File: src/rtl/receiver_pkg.sv
// receiver_pkg: shared types and default frame constants for the serial receiver.
//   rx_state_t  - receive FSM states
//   DATA_BITS   - data bits per frame
//   OVERSAMPLE  - clk cycles per serial bit
//   START_CHECK - bit-sample count at which the start bit is re-checked
//   FRAME_BITS  - start + data + stop bits
package receiver_pkg;

   localparam int DATA_BITS   = 8;
   localparam int OVERSAMPLE  = 16;
   localparam int START_CHECK = 7;
   localparam int FRAME_BITS  = DATA_BITS + 2;

   typedef enum logic [1:0] {IDLE, START, DATA, STOP} rx_state_t;

endpackage

File: src/rtl/receiver_serial_to_parallel.sv
// serial_to_parallel: right-shift register that assembles LSB-first serial data.
//   clk          - rising-edge clock
//   rst          - asynchronous active-high reset, clears the register
//   clear        - synchronous clear (wins over shift)
//   shift        - shift serial_in into the MSB, moving everything one place right
//   serial_in    - incoming bit
//   parallel_out - current register contents
module serial_to_parallel #(
   parameter int WIDTH = 8
) (
   input  logic             clk,
   input  logic             rst,
   input  logic             clear,
   input  logic             shift,
   input  logic             serial_in,
   output logic [WIDTH-1:0] parallel_out
);

   logic [WIDTH-1:0] sreg;

   always_ff @(posedge clk or posedge rst) begin
      if (rst) begin
         sreg <= '0;
      end else if (clear) begin
         sreg <= '0;
      end else if (shift) begin
         sreg <= {serial_in, sreg[WIDTH-1:1]};
      end
   end

   assign parallel_out = sreg;

endmodule

File: src/rtl/receiver.sv
// receiver: recovers 10-bit async frames (start 0, data LSB first, stop 1) from a
// 16x-oversampled serial line and holds each byte for the host.
//   clk            - single clock, rising edge
//   rst            - asynchronous active-high reset
//   data_in        - serial line (asynchronous to clk, idles high)
//   receive_enable - high permits reception; low aborts any frame in flight
//   read           - host strobe consuming the held byte
//   data_out       - last received byte
//   data_valid     - byte held and not yet read
//   framing_error  - last frame's stop bit sampled 0
//   overrun_error  - an unread byte was overwritten
module receiver #(
   parameter int DATA_BITS   = receiver_pkg::DATA_BITS,
   parameter int OVERSAMPLE  = receiver_pkg::OVERSAMPLE,
   parameter int START_CHECK = receiver_pkg::START_CHECK
) (
   input  logic                 clk,
   input  logic                 rst,
   input  logic                 data_in,
   input  logic                 receive_enable,
   input  logic                 read,
   output logic [DATA_BITS-1:0] data_out,
   output logic                 data_valid,
   output logic                 framing_error,
   output logic                 overrun_error
);

   import receiver_pkg::*;

   localparam int BSC_W = $clog2(OVERSAMPLE);
   localparam int BIC_W = $clog2(DATA_BITS + 1);

   localparam logic [BSC_W-1:0] BSC_LAST  = BSC_W'(OVERSAMPLE - 1);
   localparam logic [BSC_W-1:0] BSC_CHECK = BSC_W'(START_CHECK);
   localparam logic [BIC_W-1:0] BIC_LAST  = BIC_W'(DATA_BITS - 1);

   rx_state_t        state_q, state_d;
   logic [BSC_W-1:0] bsc_q, bsc_d;
   logic [BIC_W-1:0] bic_q, bic_d;

   logic sync1, rx_s, rx_prev;
   logic shift, clear_sr, complete;
   logic [DATA_BITS-1:0] shift_data;

   // Synchronizer plus one extra stage for falling-edge detection; all idle high so
   // reset never looks like a start edge.
   always_ff @(posedge clk or posedge rst) begin
      if (rst) begin
         sync1   <= 1'b1;
         rx_s    <= 1'b1;
         rx_prev <= 1'b1;
      end else begin
         sync1   <= data_in;
         rx_s    <= sync1;
         rx_prev <= rx_s;
      end
   end

   always_ff @(posedge clk or posedge rst) begin
      if (rst) begin
         state_q <= IDLE;
         bsc_q   <= '0;
         bic_q   <= '0;
      end else begin
         state_q <= state_d;
         bsc_q   <= bsc_d;
         bic_q   <= bic_d;
      end
   end

   always_comb begin
      state_d  = state_q;
      bsc_d    = bsc_q;
      bic_d    = bic_q;
      shift    = 1'b0;
      clear_sr = 1'b0;
      complete = 1'b0;
      unique case (state_q)
         IDLE: begin
            // Needs a real high-to-low edge: a line stuck low never starts a frame.
            if (receive_enable && rx_prev && !rx_s) begin
               state_d  = START;
               bsc_d    = '0;
               clear_sr = 1'b1;
            end
         end
         START: begin
            if (!receive_enable) begin
               state_d = IDLE;
            end else if (bsc_q == BSC_CHECK) begin
               if (rx_s) begin
                  state_d = IDLE;
               end else begin
                  state_d = DATA;
                  bsc_d   = '0;
                  bic_d   = '0;
               end
            end else begin
               bsc_d = bsc_q + 1'b1;
            end
         end
         DATA: begin
            if (!receive_enable) begin
               state_d = IDLE;
            end else begin
               bsc_d = (bsc_q == BSC_LAST) ? '0 : bsc_q + 1'b1;
               if (bsc_q == BSC_LAST) begin
                  shift = 1'b1;
                  bic_d = bic_q + 1'b1;
                  if (bic_q == BIC_LAST) begin
                     state_d = STOP;
                  end
               end
            end
         end
         STOP: begin
            if (!receive_enable) begin
               state_d = IDLE;
            end else begin
               bsc_d = (bsc_q == BSC_LAST) ? '0 : bsc_q + 1'b1;
               if (bsc_q == BSC_LAST) begin
                  complete = 1'b1;
                  state_d  = IDLE;
               end
            end
         end
         default: state_d = IDLE;
      endcase
   end

   serial_to_parallel #(
      .WIDTH(DATA_BITS)
   ) u_s2p (
      .clk         (clk),
      .rst         (rst),
      .clear       (clear_sr),
      .shift       (shift),
      .serial_in   (rx_s),
      .parallel_out(shift_data)
   );

   // Host-facing registers. A completion coinciding with read delivers the new
   // byte and is not an overrun.
   always_ff @(posedge clk or posedge rst) begin
      if (rst) begin
         data_out      <= '0;
         data_valid    <= 1'b0;
         framing_error <= 1'b0;
         overrun_error <= 1'b0;
      end else if (complete) begin
         data_out      <= shift_data;
         data_valid    <= 1'b1;
         framing_error <= ~rx_s;
         if (data_valid && !read) begin
            overrun_error <= 1'b1;
         end
      end else if (read) begin
         data_valid    <= 1'b0;
         overrun_error <= 1'b0;
      end
   end

endmodule

File: config.mk
export PLATFORM = ihp-sg13g2
export DESIGN_NAME = receiver
export DESIGN_NICKNAME = d
export VERILOG_FILES = /design/src/rtl/receiver_pkg.sv /design/src/rtl/receiver_serial_to_parallel.sv /design/src/rtl/receiver.sv
export SDC_FILE = /design/constraint.sdc
export NUM_CORES = 1
export LEC_CHECK = 0
export BUFFER_PORTS_ARGS = -buffer_cell sg13g2_buf_4
export CELL_PAD_IN_SITES_DETAIL_PLACEMENT = 0
export CELL_PAD_IN_SITES_GLOBAL_PLACEMENT = 1
export CORE_MARGIN = 22
export CORE_UTILIZATION = 49
export CTS_BUF_LIST = sg13g2_buf_2
export DETAILED_ROUTE_END_ITERATION = 7
export PLACE_DENSITY_LB_ADDON = 0.12
export REMOVE_ABC_BUFFERS = 1
export SETUP_SLACK_MARGIN = 0.4
export SYNTH_ARGS = -nofsm -noshare
export SYNTH_HDL_FRONTEND = slang
export SYNTH_SLANG_ARGS = --single-unit
export TNS_END_PERCENT = 10
File: constraint.sdc
create_clock -name clk -period 1.2 [get_ports clk]
set_input_delay 0.06 -clock clk [delete_from_list [all_inputs] [get_ports clk]]
set_output_delay 0.06 -clock clk [all_outputs]
set_load 0.02 [all_outputs]
==> results of run 1 <==
## cell type report
type                       instances  area (µm²)  area share (%)
clock buffer                       9        81.6            2.45
sequential                        32        1580            47.5
inverter                          10        54.4            1.64
multi-input combinational         94        1030            31.1
timing repair buffer              48         577            17.3
## critical path: cells and delay by family (launching register included)
| family | cells | cell delay (ps) |
|---|---|---|
| buffers and inverters | 3 | 290 |
| DFF | 1 | 200 |
| muxes | 1 | 170 |
| and+or+nand+nor | 2 | 210 |
## kinds of logic (layout without fill, tap and decap cells)
group,Yosys count,after routing
AND/OR/NAND/NOR,55,55
flip-flops,32,32
AO/OA/AOI/OAI,29,29
buffers and inverters,14,67
multiplexers,10,10
## stage by stage
step | util [%] | TNS (ps) | setup WS (ps) | hold slack [ps]
after detailed placement | 56.6 | 0 | 106 | 182
after CTS | 62.6 | 0 | 227 | 1.91
after floorplan | - | -662 | -86.8 | 111
after global placement | 56.6 | 0 | 145 | 184
final | 62.6 | 0 | 217 | 8.10
after global routing | 62.6 | 0 | 162 | 5.48
## how the worst min path moves through the flow
stage / from / cells past startpoint / end
6_report: receive_enable / 3 / state_q[0]$_DFFE_PP0P_
3_5_place_dp: data_in / 2 / sync1$_DFF_PP1_
2_1_floorplan: data_in / 1 / sync1$_DFF_PP1_
3_3_place_gp: data_in / 2 / sync1$_DFF_PP1_
4_1_cts: receive_enable / 3 / state_q[0]$_DFFE_PP0P_
5_1_grt: receive_enable / 3 / state_q[0]$_DFFE_PP0P_
## cell usage after synthesis (3+ instances only)
cell and count:
o21ai_1 6, nor2_1 9, inv_1 10, and2_1 10, nand3b_1 4, nand3_1 8, nand2b_1 7, a21oi_1 8
mux2_1 9, a22oi_1 3, nor3_1 4, dfrbpq_1 32, nand2_1 7, a21o_1 9
## flip-flops by register name (all words and copies together), names as in the netlist
name / count
data_out: 8
framing_error: 1
sync1: 1
bsc_q: 4
u_s2p.parallel_out: 8
overrun_error: 1
bic_q: 4
data_valid: 1
state_q: 2
rx_prev: 1
rx_s: 1
## layer usage
metal,global-route usage [%],wire length (µm),up-vias,share of wire [%]
Metal4,0.207,120,0,2.7
Metal5,0,0,-,0
Metal3,7.21,1940,30,44
Metal2,12.5,2380,533,54
Metal1,-,-,624,-
## power by group
part | total (µW) | internal, µW | switching [µW]
registers | 1600 | 1550 | 52.5
clock network | 374 | 146 | 227
logic | 310 | 136 | 174
total | 2280 | 1830 | 453
## placed cells by master, fill, tap and decap left out
cell type,n
dfrbpq_1,26
buf_1,20
buf_4,18
buf_2,14
inv_1,10
and2_1,10
a21o_1,9
mux2_1,9
nand3_1,8
nand2_1,7
nand2b_1,7
nor2_1,7
o21ai_1,6
a21oi_1,6
dfrbpq_2,6
nand3b_1,4
nor3_2,3
a21oi_2,3
nor3_1,3
a22oi_1,3
nor2_2,2
nand4_1,2
a221oi_1,2
dlygate4sd3_1,2
buf_8,2
or2_2,1
and3_1,1
mux2_2,1
buf_16,1
## repair_timing
action                     in CTS  in global routing
hold buffers                    2                  0
resized for setup              14                  1
setup buffers                  15                  0
pin swaps                      10                  2
hold endpoints to repair        2                  0
setup endpoints to repair      29                 29
==> flow_metrics.env, run 1 <==
export IMPL_outcome="finished, final reports clean"
export IMPL_synth_cells=140
export IMPL_dp_cells=167
export IMPL_tightest_slew_ps=211
export IMPL_clock_skew_ps=7.18
export IMPL_r2r_start="state_q[1]$_DFFE_PP0P_"
export IMPL_slew_headroom_pct=91.6
export IMPL_grt_pass1_wl_um=7180
export IMPL_n_fill_cell=272
export IMPL_first_iter_violations=86
export IMPL_syn_area_um2=2690
export IMPL_core_area_um2=5310
export IMPL_r2r_slack_ps=220
export IMPL_start_util_pct=50.8
export IMPL_port_buffers=15
export IMPL_clk_pin_slew_worst_paths_ps=50
export IMPL_path_class="reg -> reg"
export IMPL_cts_sinks=32
export IMPL_viasPerCell=6.15
export IMPL_drc=0
export IMPL_end_kind="flop"
export IMPL_ys_flop_type="dfrbpq_1"
export IMPL_critPathLaunch="state_q[1]$_DFFE_PP0P_"
export IMPL_place_congestion=0.499
export IMPL_clk_path_buf_depth=2
export IMPL_endpoint="data_out[6]$_DFFE_PP0P_"
export IMPL_synth_compound_area_share_pct=11.8
export IMPL_hold_viol=0
export IMPL_num_vias=1187
export IMPL_rsz0062_at_grt="yes"
export IMPL_cts_tree="done"
export IMPL_postRouteAntennaNets=0
export IMPL_taps=0
export IMPL_power_leakage_uw=0.145
export IMPL_synth_comb_area_leader="simple AND/OR/NAND/NOR gates"
export IMPL_hold_path_class="in -> reg"
export IMPL_die_h_um=118
export IMPL_crit_chain="nand3_1, buf_4, nor3_2, buf_8, buf_16, mux2_2"
export IMPL_arrival_ps=1110
export IMPL_grt_overflow_total=0
export IMPL_antenna_found_initial=0
export IMPL_ys_seq_area_share_pct=58.2
export IMPL_setup_violations=0
export IMPL_drv_fanout=0
export IMPL_fin_area_um2=3330
export IMPL_syn_avg_cell_area_um2=19.2
export IMPL_dp_hpwl_um=3150
export IMPL_clk_latency_ps=240
export IMPL_root_buffer="buf_2"
export IMPL_start_kind="flop"
export IMPL_ys_warn_count=1
export IMPL_fin_nets=200
export IMPL_cts_buffers=9
export IMPL_io_pins=16
export IMPL_syn_to_final_growth_pct=23.4
export IMPL_finalNonFillerCells=193
export IMPL_htreeDepth=3
export IMPL_maxCapViolations=0
export IMPL_reg2reg_depth=6
export IMPL_die_area_um2=14000
export IMPL_yosysTopAreaCell="dfrbpq_1"
export IMPL_drv_slew=0
export IMPL_grt_max_degree=9
export IMPL_ys_ff_latch=32
export IMPL_totalWireLength_um=4440
export IMPL_routedWlPerCell_um=23.0
export IMPL_timing_final_crit_share_pct=81.9
export IMPL_crit_required_ps=1320
export IMPL_synth_cell_types=24
export IMPL_power_uw=2280
export IMPL_diodes=0
export IMPL_placed_cell_area_um2=3000
export IMPL_track_usage_pct=4.80
export IMPL_max_vdd_ir_drop_mv=4.33
export IMPL_power_density_nw_per_um2=687
export IMPL_synthSimpleGateAreaFrac_pct=18.9
export IMPL_critPathMaxStageDelay_ps=200
export IMPL_cp_max_fo=8
export IMPL_drt_pass1_iterations=6
export IMPL_dieWidth_um=118
export IMPL_clock_fmax_mhz=1020
export IMPL_grt_pass1_vias=1184
export IMPL_synth_top_area_share_pct=58.2
export IMPL_worst_path_max_delay_cell="dfrbpq_2"
export IMPL_placementRows=19
export IMPL_synthTopCellsByArea="dfrbpq_1, mux2_1, a21o_1"
export IMPL_post_route_min_period_ps=983
export IMPL_reg2reg_to="data_out[6]$_DFFE_PP0P_"
export IMPL_drive_above_1_share_pct=26.4
export IMPL_synthMuxAreaShare_pct=6.80
export IMPL_yosys_area_share_xor_xnor_pct=0
No activity file was read; power rests on OpenSTA's default activity.
==> run 2: changes to the inputs <==
--- a/config.mk
+++ b/config.mk
@@ -9,7 +9,7 @@
 export CELL_PAD_IN_SITES_DETAIL_PLACEMENT = 0
 export CELL_PAD_IN_SITES_GLOBAL_PLACEMENT = 1
 export CORE_MARGIN = 22
-export CORE_UTILIZATION = 49
+export CORE_UTILIZATION = 44
 export CTS_BUF_LIST = sg13g2_buf_2
 export DETAILED_ROUTE_END_ITERATION = 7
 export PLACE_DENSITY_LB_ADDON = 0.12
==> constraint.sdc (replaced) <==
create_clock -name clk -period 0.8 [get_ports clk]
set_input_delay 0.04 -clock clk [delete_from_list [all_inputs] [get_ports clk]]
set_output_delay 0.04 -clock clk [all_outputs]
set_load 0.02 [all_outputs]
==> flow_metrics.env, run 2 (synthesis gave the netlist of run 1 again) <==
export IMPL_num_vias=1180
export IMPL_cts_tree="done"
export IMPL_place_congestion=0.460
export IMPL_arrival_ps=1090
export IMPL_crit_chain="nand3_1, buf_4, nor3_2, buf_1, a21oi_2, a21o_1"
export IMPL_pre_cts_ws_ps=-209
export IMPL_max_vdd_ir_drop_mv=4.95
export IMPL_placementRows=20
export IMPL_timing_final_crit_share_pct=121
export IMPL_rsz0062_at_grt="yes"
export IMPL_syn_to_final_growth_pct=30.1
export IMPL_clock_fmax_mhz=1030
export IMPL_postRouteAntennaNets=0
export IMPL_grt_pass1_wl_um=7480
export IMPL_critPathMaxStageDelay_ps=200
export IMPL_core_area_um2=5880
export IMPL_path_class="reg -> reg"
export IMPL_power_density_nw_per_um2=1000
export IMPL_io_pins=16
export IMPL_cts_buffers=9
export IMPL_start_util_pct=45.8
export IMPL_first_iter_violations=38
export IMPL_drc=0
export IMPL_drive_above_1_share_pct=32.4
export IMPL_track_usage_pct=4.69
export IMPL_htreeDepth=3
export IMPL_setup_violations=29
export IMPL_crit_required_ps=920
export IMPL_grt_max_degree=9
export IMPL_dieWidth_um=122
export IMPL_metal2_length_um=2730
export IMPL_power_leakage_uw=0.172
export IMPL_slew_headroom_pct=91.4
export IMPL_diodes=0
export IMPL_holdBufCountCts=1
export IMPL_die_area_um2=14900
export IMPL_maxCapViolations=0
export IMPL_hold_path_class="in -> reg"
export IMPL_routedWlPerCell_um=22.3
export IMPL_violations="negative hold slack, negative setup slack"
export IMPL_hold_slack_ps=-49.1
export IMPL_outcome="finished with violations"
export IMPL_grt_pass1_vias=1241
export IMPL_worst_path_max_delay_cell="dfrbpq_2"
export IMPL_port_buffers=15
export IMPL_clock_skew_ps=11.4
export IMPL_worst_slack_ps=-169
export IMPL_drv_fanout=0
export IMPL_layout_common_cells="buf_1, dfrbpq_1, buf_2"
export IMPL_hold_viol=1
export IMPL_clk_pin_slew_worst_paths_ps=60
export IMPL_cp_max_fo=7
export IMPL_start_kind="flop"
export IMPL_viasPerCell=5.70
export IMPL_totalWireLength_um=4620
export IMPL_fin_util_pct=59.6
export IMPL_end_kind="flop"
export IMPL_die_h_um=122
export IMPL_grt_overflow_total=0
export IMPL_final_common_cell="buf_1"
export IMPL_clk_path_buf_depth=2
export IMPL_dp_hpwl_um=3440
export IMPL_dr_wl_metal3_um=1870
export IMPL_tightest_slew_ps=215
export IMPL_root_buffer="buf_2"
export IMPL_wl_metal4_um=21
export IMPL_cts_sinks=32
export IMPL_drt_pass1_iterations=4
export IMPL_drv_slew=0
export IMPL_fin_nets=214
export IMPL_clk_latency_ps=240
export IMPL_taps=0
export IMPL_antenna_found_initial=0
export IMPL_post_route_min_period_ps=969
[run 2: layer usage]
metal	part of all wire [%]	GRT usage, %	vias to the layer above
Metal1	-	-	647
Metal2	59	12.8	525
Metal3	40	6.75	8
Metal4	0.45	0	0
Metal5	0	0	-
[run 2: final cells by class]
cell class                 count  area, µm²
fill                         317       2370
sequential                    32       1590
multi-input combinational     94       1040
timing repair buffer          62        737
clock buffer                   9       81.6
inverter                      10       54.4
[run 2: path summary, 6_finish.rpt]
check	start	cells after the start	to	slack [ps]
max in group asynchronous	rst	3	bsc_q[0]$_DFFE_PP0P_	460
worst max-delay path	bsc_q[3]$_DFFE_PP0P_	6	u_s2p.parallel_out[4]$_DFFE_PP0P_	-170
worst max register to register	bsc_q[3]$_DFFE_PP0P_	6	u_s2p.parallel_out[4]$_DFFE_PP0P_	-170
worst min register to register	sync1$_DFF_PP1_	0	rx_s$_DFF_PP1_	200
worst min-delay path	read	2	overrun_error$_DFFE_PP0P_	-50
min in group asynchronous	rst	2	framing_error$_DFFE_PP0P_	60
[run 2: power breakdown]
part | total [µW] | switching, µW | internal, µW
Clock | 571 | 350 | 220
Sequential | 2360 | 46.8 | 2310
Combinational | 578 | 308 | 270
Total | 3510 | 705 | 2800
[run 2: repair_timing]
item,in CTS,in global routing
hold endpoints to repair,2,1
endpoints found under the setup margin,41,41
pin swaps,8,15
setup buffers,4,0
gates resized for setup,31,7
[run 2: critical path: cells and delay by family (launching register included)]
kind,cells,cell delay (ps)
flip-flops,1,200
AND/OR/NAND/NOR,2,220
AO/OA/AOI/OAI,2,210
buffers and inverters,2,220
[run 2: per-stage QoR]
stage | area (µm²) | total power [µW] | TNS (ps) | hold slack, ps | cells
floorplan | 2630 | 2660 | -9480 | 90.8 | 136
global placement | 3220 | 2880 | -3700 | 161 | 193
detailed placement | 3220 | 2900 | -4110 | 166 | 193
CTS | 3480 | 3520 | -3140 | -56.2 | 207
global route | 3510 | 3650 | -5290 | -73.5 | 207
finish | 3510 | 3510 | -3540 | -49.1 | 207
==> run 3: changes to the inputs <==
--- a/config.mk
+++ b/config.mk
@@ -5,11 +5,12 @@
 export SDC_FILE = /design/constraint.sdc
 export NUM_CORES = 1
 export LEC_CHECK = 0
+export ABC_AREA = 1
 export BUFFER_PORTS_ARGS = -buffer_cell sg13g2_buf_4
 export CELL_PAD_IN_SITES_DETAIL_PLACEMENT = 0
 export CELL_PAD_IN_SITES_GLOBAL_PLACEMENT = 1
 export CORE_MARGIN = 22
-export CORE_UTILIZATION = 44
+export CORE_UTILIZATION = 42
 export CTS_BUF_LIST = sg13g2_buf_2
 export DETAILED_ROUTE_END_ITERATION = 7
 export PLACE_DENSITY_LB_ADDON = 0.12
==> flow_metrics.env, run 3 <==
export IMPL_maxCapViolations=0
export IMPL_cp_max_fo=6
export IMPL_viasPerCell=5.44
export IMPL_crit_required_ps=910
export IMPL_root_buffer="buf_2"
export IMPL_synthSimpleGateAreaFrac_pct=19.9
export IMPL_grtUsagemetal3_pct=6.90
export IMPL_ys_seq_area_share_pct=60.3
export IMPL_clk_latency_ps=250
export IMPL_ys_warn_count=1
export IMPL_synth_compound_area_share_pct=12.7
export IMPL_yosys_top_cells_count="nand2_1, dfrbpq_1, o21ai_1"
export IMPL_diodes=0
export IMPL_violations="negative hold slack, negative setup slack"
export IMPL_postRouteAntennaNets=0
export IMPL_cts_tree="done"
export IMPL_register_area_um2=1590
export IMPL_endpoint="data_out[0]$_DFFE_PP0P_"
export IMPL_crit_chain="nand2_2, nor2b_2, nand2_2, inv_2, nand4_1, buf_4, buf_2, o21ai_1"
export IMPL_routedWlPerCell_um=20.5
export IMPL_track_usage_pct=4.70
export IMPL_clock_fmax_mhz=986
export IMPL_cts_sinks=32
export IMPL_timing_final_crit_share_pct=127
export IMPL_setup_violations=29
export IMPL_dieWidth_um=123
export IMPL_clock_skew_ps=10.1
export IMPL_hold_viol=1
export IMPL_arrival_ps=1130
export IMPL_grt_max_degree=9
export IMPL_power_density_nw_per_um2=1070
export IMPL_fin_nets=240
export IMPL_fin_util_pct=58.3
export IMPL_port_buffers=15
export IMPL_first_iter_violations=78
export IMPL_yosysTopAreaCell="dfrbpq_1"
export IMPL_clk_path_buf_depth=2
export IMPL_totalWireLength_um=4780
export IMPL_grt_busiest_layer="Metal2"
export IMPL_multiInputGateArea_um2=896
export IMPL_synth_top_area_share_pct=60.3
export IMPL_slew_headroom_pct=93.8
export IMPL_taps=0
export IMPL_die_area_um2=15100
export IMPL_layout_common_cells="buf_1, nand2_1, o21ai_1"
export IMPL_ys_ff_latch=32
export IMPL_synthMuxAreaShare_pct=0
export IMPL_dp_hpwl_um=3460
export IMPL_placementRows=20
export IMPL_grt_pass1_vias=1309
export IMPL_globalRoutemetal4Util_pct=0.185
export IMPL_htreeDepth=3
export IMPL_drive_above_1_share_pct=30.9
export IMPL_critPathMaxStageDelay_ps=200
export IMPL_synth_cell_types=19
export IMPL_synth_comb_area_leader="simple AND/OR/NAND/NOR gates"
export IMPL_synth_cells=161
export IMPL_io_pins=16
export IMPL_outcome="finished with violations"
export IMPL_post_route_min_period_ps=1010
export IMPL_ys_flop_type="dfrbpq_1"
export IMPL_drv_slew=0
export IMPL_end_kind="flop"
export IMPL_antenna_found_initial=0
export IMPL_yosys_area_share_xor_xnor_pct=0
export IMPL_tightest_slew_ps=154
export IMPL_syn_avg_cell_area_um2=16.2
export IMPL_core_area_um2=5910
export IMPL_fin_tns_setup_ps=-4800
export IMPL_syn_to_final_growth_pct=32.6
export IMPL_path_common_cell="nand2_2"
export IMPL_rsz0062_at_grt="yes"
export IMPL_r2r_start="bsc_q[0]$_DFFE_PP0P_"
export IMPL_holdBufCountCts=1
export IMPL_power_leakage_uw=0.172
export IMPL_start_kind="flop"
export IMPL_num_vias=1267
export IMPL_grt_util_metal2_pct=12.4
export IMPL_die_h_um=123
export IMPL_critPathLaunch="bsc_q[0]$_DFFE_PP0P_"
export IMPL_yosysMostFrequentCell="nand2_1"
export IMPL_place_congestion=0.487
export IMPL_reg2reg_to="data_out[0]$_DFFE_PP0P_"
export IMPL_path_class="reg -> reg"
export IMPL_grt_pass1_wl_um=7900
export IMPL_syn_area_um2=2600
export IMPL_cts_buffers=9
export IMPL_worst_slack_ps=-214
export IMPL_drc=0
export IMPL_clk_pin_slew_worst_paths_ps=60
export IMPL_n_fill_cell=340
export IMPL_r2r_slack_ps=-210
export IMPL_max_vdd_ir_drop_mv=8.44
export IMPL_drv_fanout=0
export IMPL_hold_path_class="in -> reg"
export IMPL_worst_path_max_delay_cell="dfrbpq_2"
export IMPL_drt_pass1_iterations=4
export IMPL_grt_overflow_total=0
export IMPL_final_common_cell="buf_1"
export IMPL_synthTopCellsByArea="dfrbpq_1, nand2_1, o21ai_1"
export IMPL_hold_slack_ps=-46.2
export IMPL_reg2reg_depth=8
export IMPL_start_util_pct=44.0
run 3: cell families after synthesis:
group / after synthesis
buf+inv: 29
compound gates: 36
flops: 32
simple gates: 64
run 3: per-stage QoR:
stage	hold WS, ps	cells	total power [µW]	instance area [µm²]	setup slack (ps)
after detailed placement	166	219	3050	3190	-169
after floorplan	90.8	158	2780	2560	-497
after CTS	-57.9	230	3630	3390	-187
after global routing	-73.6	233	3890	3450	-295
final	-46.2	233	3710	3450	-214
after global placement	166	219	3020	3190	-130
run 3: cell type report:
type	count	share of cell area, %
clock buffers	9	2.37
inverters	26	4.31
multi-input cells	100	26.0
flip-flops and latches	32	46.0
repair buffers	66	21.3
run 3: how the worst min path moves through the flow:
stage | startpoint | to | slack, ps | depth (start not counted)
floorplan | data_in | sync1$_DFF_PP1_ | 90 | 1
global placement | data_in | sync1$_DFF_PP1_ | 170 | 2
detailed placement | data_in | sync1$_DFF_PP1_ | 170 | 2
CTS | read | data_valid$_DFFE_PP0P_ | -60 | 2
global route | read | data_valid$_DFFE_PP0P_ | -70 | 2
finish | read | data_valid$_DFFE_PP0P_ | -50 | 2
run 3: where the power goes:
part / total, µW / internal, µW / switching [µW]
clock: 573 / 220 / 353
sequential: 2420 / 2370 / 53.4
combinational: 710 / 313 / 397
run 3: worst max-delay path: cells and delay by family, from the launching register on:
family	cells	cell delay, ps
buffers and inverters	3	250
DFF	1	200
and+or+nand+nor	4	360
AOI/OAI and AO/OA	1	80
run 3: per-layer routing:
layer	share of wire, %	vias to the layer above	wire length (µm)
Metal1	-	684	-
Metal2	59	567	2820
Metal3	39	16	1850
Metal4	2.3	0	112
Metal5	0	-	0
run 3: timing repair:
action                                  in CTS  in global routing
endpoints found under the hold margin        2                  1
pin swaps                                    2                  4
endpoints found under the setup margin      41                 40
resized for setup                           21                 12
setup buffers                                1                  3
